==> config.mk <==
export PLATFORM = ihp-sg13g2
export DESIGN_NAME = regfile_mp
export DESIGN_NICKNAME = d
export VERILOG_FILES = /design/src/rtl/rv_pkg.sv /design/src/rtl/regfile_clear_fsm.sv /design/src/rtl/regfile_mp.sv
export SDC_FILE = /design/constraint.sdc
export NUM_CORES = 2
export LEC_CHECK = 0
export BUFFER_PORTS_ARGS = -buffer_cell sg13g2_buf_2
export CAP_MARGIN = 0
export CORE_MARGIN = 20
export CORE_UTILIZATION = 40
export DETAILED_ROUTE_END_ITERATION = 8
export HOLD_SLACK_MARGIN = 0.15
export PLACE_DENSITY = 0.66
export SETUP_SLACK_MARGIN = 0.1
export SYNTH_ARGS = -nofsm -noshare
export SYNTH_HDL_FRONTEND = slang
export SYNTH_HIERARCHICAL = 1
export SYNTH_SLANG_ARGS = --single-unit
==> constraint.sdc <==
create_clock -name clk -period 20.4 [get_ports clk]
set_input_delay 4.08 -clock clk [delete_from_list [all_inputs] [get_ports clk]]
set_output_delay 4.08 -clock clk [all_outputs]
set_load 0.05 [all_outputs]
==> src/rtl/rv_pkg.sv <==
// Shared definitions for the integer register file: default sizes,
// soft-clear FSM state encoding and the hard-wired zero register address.
package rv_pkg;

    localparam int XLEN_DEFAULT  = 32;
    localparam int NREGS_DEFAULT = 32;

    // Soft-clear FSM encoding, kept as plain constants for older tooling.
    typedef logic [1:0] clr_state_t;
    localparam clr_state_t ST_IDLE  = 2'd0;
    localparam clr_state_t ST_CLEAR = 2'd1;
    localparam clr_state_t ST_DONE  = 2'd2;

    // Architectural register x0 always reads as zero.
    localparam int X0 = 0;

endpackage

==> src/rtl/regfile_clear_fsm.sv <==
// Soft-clear sequencer: walks clr_ptr from 1 to NREGS-1, zeroing one
// entry per cycle, then raises clr_done for a single cycle.
module regfile_clear_fsm
    import rv_pkg::*;
#(
    parameter int NREGS = NREGS_DEFAULT,
    parameter int AW    = $clog2(NREGS)
) (
    input  logic            clk,
    input  logic            reset,
    input  logic            clr_req,
    output clr_state_t      state,
    output logic            clr_busy,
    output logic            clr_done,
    output logic            clr_we,
    output logic [AW-1:0]   clr_addr
);

    localparam logic [AW-1:0] FIRST = AW'(1);
    localparam logic [AW-1:0] LAST  = AW'(NREGS - 1);

    logic [AW-1:0] clr_ptr;

    // State and pointer advance; the pointer parks on the last entry
    // rather than wrapping, so it never points back at x0.
    always_ff @(posedge clk or posedge reset) begin
        if (reset) begin
            state   <= ST_IDLE;
            clr_ptr <= FIRST;
        end else begin
            case (state)
                ST_IDLE: begin
                    if (clr_req) begin
                        state   <= ST_CLEAR;
                        clr_ptr <= FIRST;
                    end
                end
                ST_CLEAR: begin
                    if (clr_ptr == LAST) begin
                        state <= ST_DONE;
                    end else begin
                        clr_ptr <= clr_ptr + AW'(1);
                    end
                end
                ST_DONE: begin
                    state <= ST_IDLE;
                end
                default: begin
                    state <= ST_IDLE;
                end
            endcase
        end
    end

    assign clr_busy = (state == ST_CLEAR) || (state == ST_DONE);
    assign clr_done = (state == ST_DONE);
    assign clr_we   = (state == ST_CLEAR);
    assign clr_addr = clr_ptr;

endmodule

==> src/rtl/regfile_mp.sv <==
// Parametrised multi-read-port integer register file with same-cycle
// write-to-read bypass and a sequenced soft-clear engine.
// Optional busy-bit scoreboard enabled by defining REGFILE_SCOREBOARD_EN;
// without it rd_busy is tied low and sb_set/sb_addr are ignored.
module regfile_mp
    import rv_pkg::*;
#(
    parameter int XLEN  = XLEN_DEFAULT,
    parameter int NREGS = NREGS_DEFAULT,
    parameter int NRD   = 2,
    parameter int AW    = $clog2(NREGS)
) (
    input  logic                clk,
    input  logic                reset,
    input  logic [NRD*AW-1:0]   rd_addr,
    output logic [NRD*XLEN-1:0] rd_data,
    output logic [NRD-1:0]      rd_busy,
    input  logic                we,
    input  logic [AW-1:0]       wa,
    input  logic [XLEN-1:0]     wd,
    input  logic                sb_set,
    input  logic [AW-1:0]       sb_addr,
    input  logic                clr_req,
    output logic                clr_busy,
    output logic                clr_done
);

    localparam logic [AW-1:0] ZA = AW'(X0);

    logic [XLEN-1:0] regs [NREGS];

    clr_state_t    state;
    logic          clr_we;
    logic [AW-1:0] clr_addr;
    logic          idle;
    logic          wr_commit;

    regfile_clear_fsm #(
        .NREGS (NREGS),
        .AW    (AW)
    ) u_clear_fsm (
        .clk      (clk),
        .reset    (reset),
        .clr_req  (clr_req),
        .state    (state),
        .clr_busy (clr_busy),
        .clr_done (clr_done),
        .clr_we   (clr_we),
        .clr_addr (clr_addr)
    );

    // Writes only land while idle; the clear engine owns the array otherwise.
    assign idle      = (state == ST_IDLE);
    assign wr_commit = we && (wa != ZA) && idle;

    // Storage array: a normal write and a clear write never coincide, and
    // neither can target x0, so entry 0 stays zero forever.
    always_ff @(posedge clk or posedge reset) begin
        if (reset) begin
            for (int i = 0; i < NREGS; i++) begin
                regs[i] <= '0;
            end
        end else begin
            if (wr_commit) begin
                regs[wa] <= wd;
            end
            if (clr_we) begin
                regs[clr_addr] <= '0;
            end
        end
    end

`ifdef REGFILE_SCOREBOARD_EN
    logic [NREGS-1:0] busy;

    // Busy bits: producer issue sets, committed write clears (set wins),
    // and the whole scoreboard is wiped when a soft clear finishes.
    always_ff @(posedge clk or posedge reset) begin
        if (reset) begin
            busy <= '0;
        end else if (state == ST_DONE) begin
            busy <= '0;
        end else begin
            if (wr_commit) begin
                busy[wa] <= 1'b0;
            end
            if (sb_set && (sb_addr != ZA) && idle) begin
                busy[sb_addr] <= 1'b1;
            end
        end
    end
`else
    logic unused_sb;
    assign unused_sb = ^{sb_set, sb_addr};
    assign rd_busy   = '0;
`endif

    for (genvar i = 0; i < NRD; i++) begin : g_rd
        logic [AW-1:0] ra;
        logic          byp;

        assign ra  = rd_addr[i*AW +: AW];
        assign byp = wr_commit && (wa == ra);

        assign rd_data[i*XLEN +: XLEN] = (ra == ZA) ? '0 :
                                         byp        ? wd :
                                                      regs[ra];
`ifdef REGFILE_SCOREBOARD_EN
        assign rd_busy[i] = (ra != ZA) && busy[ra];
`endif
    end

endmodule

# == Word level (Yosys, flattened, before mapping) ==
# Cells that the tools add are included.
# op_classes
n_addsub,1
n_lt_le_gt_ge,6
n_eq_ne,8
muxes,23
bitwise_logic,6
n_reduce_logical,14
# op_table
cell,count
$mux W1024,2
$and A1024 B1024 Y1024,1
$bwmux W1024,1
$not A1024 Y1024,1
$bmux W32 S5,2
$demux W32 S5,2
$mux W32,10
$ge A6 B6 Y1 const B,4
$not A5 Y6,4
$lt A6 B1 Y1 const B,2
$eq A5 B5 Y1,2
$logic_not A5 Y1,2
$mux W5,2
$pmux W5 S2,1
$logic_and A1 B1 Y1,6
$add A5 B1 Y5 const B,1
$eq A5 B5 Y1 const B,1
$reduce_bool A5 Y1,1
$mux W2,2
$ne A2 B2 Y1 const B,2
$pmux W2 S2,1
$reduce_and A3 Y1,1
$eq A2 B1 Y1 const B,1
$eq A2 B2 Y1 const B,1
5 further kinds,5
# word_totals
reg_bits,1031
in_bits,57
out_inout_bits,68
elab_cells,92

# == Logic depth before layout (Yosys ltp) ==
# depth
ltp_word,9
mapped_depth,10
mapped_depth_nobuf,6

# == Cells and area by module ==
# Netlist, hierarchy kept.
# modules_own_cells
mod,n_inst,cells_each,area_each_um2,seq_area_each_um2
regfile_mp,1,6308,111675.8,50164.5
regfile_clear_fsm,1,44,689.4,342.9

# == Least setup slack after synthesis ==
# Ideal clock, no wire load.
# synth_timing
kind,input -> output
startpoint,in rd_addr[1]
endpoint,out rd_data[10]
arrival_time_ns,5.273
required_time_ns,16.320
setup_slack_ns,11.047
path_stages,8
path_buffers,4
path_cell_list,buf_8 > buf_8 > buf_8 > buf_4 > mux4_1 > o21ai_1 > or4_1 > o21ai_1
# synth_via
elab_chain_cells,6
elab_cells_between_ends,9
cone_classes,eq/ne: 1; mux: 5; bitwise: 1; reduce/logical: 2
# synth_rtl
item,line_no,source
from (decl),regfile_mp.sv:15,"input logic [NRD*AW-1:0] rd_addr,"
$not A5 Y6 (not written as such),regfile_mp.sv:107,regs[ra];
$bmux W32 S5,regfile_mp.sv:107,
$mux W32 (not written as such) (2 in series),regfile_mp.sv:107,
$mux W32,regfile_mp.sv:106,byp ? wd :
$mux W32 *,regfile_mp.sv:105,assign rd_data[i*XLEN +: XLEN] = (ra == ZA) ? '0 :
to (decl),regfile_mp.sv:16,"output logic [NRD*XLEN-1:0] rd_data,"
# Every way passes the cells marked *; elsewhere a longest branch is shown, timed or not. The select of a mux whose other input is x is not followed.

# == Worst setup path in the final report ==
# layout_timing
startpoint,in rd_addr[1]
endpoint,out rd_data[5]
# Same word-level chain as after synthesis.

==> results.yml <==
cts:
  cts.root.buffer_cell: "sg13g2_buf_16"
  postCtsResizedCells: 0
  maximum_buffer_depth_of_the_clock_tree: 4
  cts.sink_count: 1031
  clock_latency_ns: 0.43
  clk_transition_reported_paths_ns: 0.02
  numCtsBuffers: 178
  postCtsSetupRepairBufs: 0
  cts_tree: "built"
  cts.htree.levels: 5
  cts_hold_buf: 0
cells_and_area:
  areaGrowthSynthToFinish_pct: 6.52
  drive_gt1_frac: 0.0493
  num_antenna_cells: 0
  fin_nets: 6932
  post-route-util: 0.430
  most-common-layout-cells: "sg13g2_nand2_1, sg13g2_a21oi_1, sg13g2_dfrbpq_1"
  fin_cells: 6875
  most_common_cell_after_layout_fill_and_taps_aside: "sg13g2_nand2_1"
  num-fill-cells: 16300
die:
  design.core.area_sq_um: 278000
  floorplan.die_area_sq_um: 325000
  placement_rows: 139
  ios: 125
  n_tap_cell: 0
  dieHeight_um: 570
  floorplan.initialDensity: 0.404
  fp.dieW_um: 570
detailed_routing:
  drc: 0
  drt-initial-drc-count: 5357
  ant_nets: 0
  routed-wl-metal4_um: 36900
  drt_pre_antenna_iters: 5
  routed_wirelength_um: 345000
  vias_after_detailed_routing: 54800
  viasPerCell: 7.97
  detail_route.wirelength.metal2_um: 148000
  highest_layer: "Metal5"
  routed-wl-metal3_um: 159000
  wl_per_cell_um: 50.2
synthesis:
  yosys_warnings: 4
  netlist_area_sq_um: 112000
  post_synth_xor_area_fraction: 0.00129
  synth-compound-area-share: 0.111
  synth-seq-cells: 1031
  synth_cell_types: 39
  synthSimpleGateAreaFrac: 0.180
  syn_inst: 6352
  yosysSeqAreaShare: 0.449
  synth_comb_area_leader: "simple AND/OR/NAND/NOR gates"
  multiplexer_share_of_the_synthesized_area: 0.177
  syn_area_per_cell_sq_um: 17.7
timing:
  worst_pin_slew_ns: 1.10
  pins_over_their_fanout_limit: 1
  fin_skew_ns: 0.0113
  period_needed_ns: 12.25
  maxSlewViolCount: 0
  hold_slack_ns: 0.272
  timing.final.hold_violations: 0
  rsz0062_at_grt: "false"
  fin_crit_sh: 0.600
  final-setup-viol-count: 0
  setup_total_negative_slack_ns: 0
  maxClockFrequency_ghz: 0.0817
  timing.slew.headroom: 0.563
outcome:
  violations: "max-fanout violations"
  status: "finished, violations left"
pwr:
  peak_supply_drop_uv: 5850
  leakage_nw: 10600
  power_density_nw_per_um2: 52.3
global_route:
  grt.overflow.total: 0
  grt.total_usage: 0.133
  first_global_vias: 51900
  antenna_found_initial: 2
  grt_pass1_wl_um: 481000
  largest_net_degree_at_the_start_of_global_routing: 17
setup_path:
  crit_path_cell_trace: "buf_2 -> buf_1 -> buf_1 -> buf_1 -> buf_1 -> buf_1 -> buf_1 -> buf_1 -> mux4_1 -> nand2b_1 -> o21ai_1 -> or4_1 -> o21ai_1 -> buf_2"
  criticalPathCategory: "in2out"
  startpoint_type: "input port"
  path_buf_inv: 9
  critPathMaxStageDelay_ns: 0.45
  worst-path-max-fanout: 8
  timing.critical_path.required_ns: 16.32
  timing.critical_path.slowest_stage_cell: "sg13g2_buf_1"
  element_type_at_the_critical_path_end: "output port"
  worst_path_most_repeated_cell: "sg13g2_buf_1"
  path_delay_family: "buffers and inverters"
  worstPathArrival_ns: 8.17
placement:
  half_perimeter_wire_length_after_placement_um: 267000
  globalplace.congestion: 0.544
  numPlacedInstances: 6695
  numPortBuffers: 116
run:
  cap_viol_max_count: 0
hold_path:
  hp-class: "reg2reg"
## cells in the mapped netlist
cell,number,area (sq um)
sg13g2_or4_1,6,87.1
sg13g2_nand3_1,39,354
sg13g2_or3_1,1,12.7
sg13g2_nand3b_1,10,127
sg13g2_nor3_1,20,181
sg13g2_buf_2,225,2040
sg13g2_or2_1,115,1040
sg13g2_tielo,1,7.26
sg13g2_buf_1,262,1900
sg13g2_nand2b_2,1,14.5
sg13g2_buf_16,4,181
sg13g2_a21o_1,42,533
sg13g2_and4_1,1,14.5
sg13g2_nor4_2,27,588
sg13g2_inv_1,20,109
sg13g2_nor2b_1,52,472
sg13g2_nand2_1,2035,14800
sg13g2_mux2_1,128,2320
sg13g2_nor2_2,4,43.5
sg13g2_and2_1,19,172
sg13g2_a221oi_1,8,116
sg13g2_inv_4,1,10.9
sg13g2_o21ai_1,179,1620
sg13g2_nor2b_2,1,12.7
sg13g2_xnor2_1,10,145
sg13g2_inv_2,3,21.8
sg13g2_nand2_2,2,21.8
sg13g2_a22oi_1,64,694
sg13g2_buf_4,154,2240
sg13g2_nand2b_1,65,590
sg13g2_and3_1,10,127
sg13g2_nand4_1,7,76.2
sg13g2_nor2_1,155,1120
sg13g2_a21oi_1,1043,9460
sg13g2_mux4_1,462,17600
sg13g2_dfrbpq_1,1031,50500
sg13g2_nor3_2,3,49.0
sg13g2_buf_8,112,2640
sg13g2_nor4_1,30,327
## worst paths after layout
check | start | end | slack (ns) | cells after the start
max | rd_addr[1] | rd_data[5] | 8.15 | 14
min | regs[1019] | regs[1019] | 0.27 | 1
max reg2reg | u_clear_fsm/state[1] | regs[357] | 17.33 | 9
min reg2reg | regs[1019] | regs[1019] | 0.27 | 1
max in group asynchronous | reset | regs[829] | 14.07 | 12
min in group asynchronous | reset | regs[167] | 3.95 | 2
## routing by layer
layer   track usage  vias up
Metal3        0.218     3475
Metal1            -    24200
Metal4       0.0227      140
Metal2        0.297    27000
Metal5      0.00112        -
## logic make-up (layout without fill, tap and decap cells)
family	count (synthesis)	count (layout)
flip-flops	1031	1031
other	1	2
AO/OA/AOI/OAI	1336	1336
XOR/XNOR	10	10
multiplexers	590	590
buffers and inverters	781	1303
AND/OR/NAND/NOR	2603	2603
## worst register-to-register path, stage delays in order (launching register included)
cell and delay [ns]:
sg13g2_dfrbpq_1 0.22, sg13g2_nor2_2 0.09, sg13g2_and2_1 0.26, sg13g2_nand4_1 0.56, sg13g2_nor2_1 0.74, sg13g2_buf_1 0.33
sg13g2_buf_1 0.29, sg13g2_buf_1 0.25, sg13g2_nand2_1 0.11, sg13g2_a21oi_1 0.08
## state kept, by name (all words and copies together) (netlist names)
name	cells
u_clear_fsm/state	2
u_clear_fsm/clr_addr	5
regs	1024
## final cells by class
cell class	instances	area [sq um]	area share
timing repair buffer	1099	8190	0.0684
sequential	1031	50500	0.422
tie	2	14.5	0.000121
inverter	24	143	0.00120
clock buffer	179	8120	0.0678
multi-input combinational	4539	52700	0.440
clock inverter	1	5.44	0.0000455
## metrics by stage
stage | total power (W) | cell area, sq um | worst slack [ns]
3_5_place_dp | 0.00430 | 112000 | 8.21
3_3_place_gp | 0.00427 | 112000 | 8.18
4_1_cts | 0.00621 | 120000 | 8.20
2_1_floorplan | 0.00406 | 112000 | 7.52
6_report | 0.00626 | 120000 | 8.15
5_1_grt | 0.00639 | 120000 | 8.02
## power breakdown
part / internal [W] / switching, W / total, W
clock network: 0.00128 / 0.000670 / 0.00196
registers: 0.00320 / 0.000176 / 0.00338
logic: 0.000414 / 0.000511 / 0.000926
total: 0.00489 / 0.00136 / 0.00626
(Power assumes the default switching activity.)
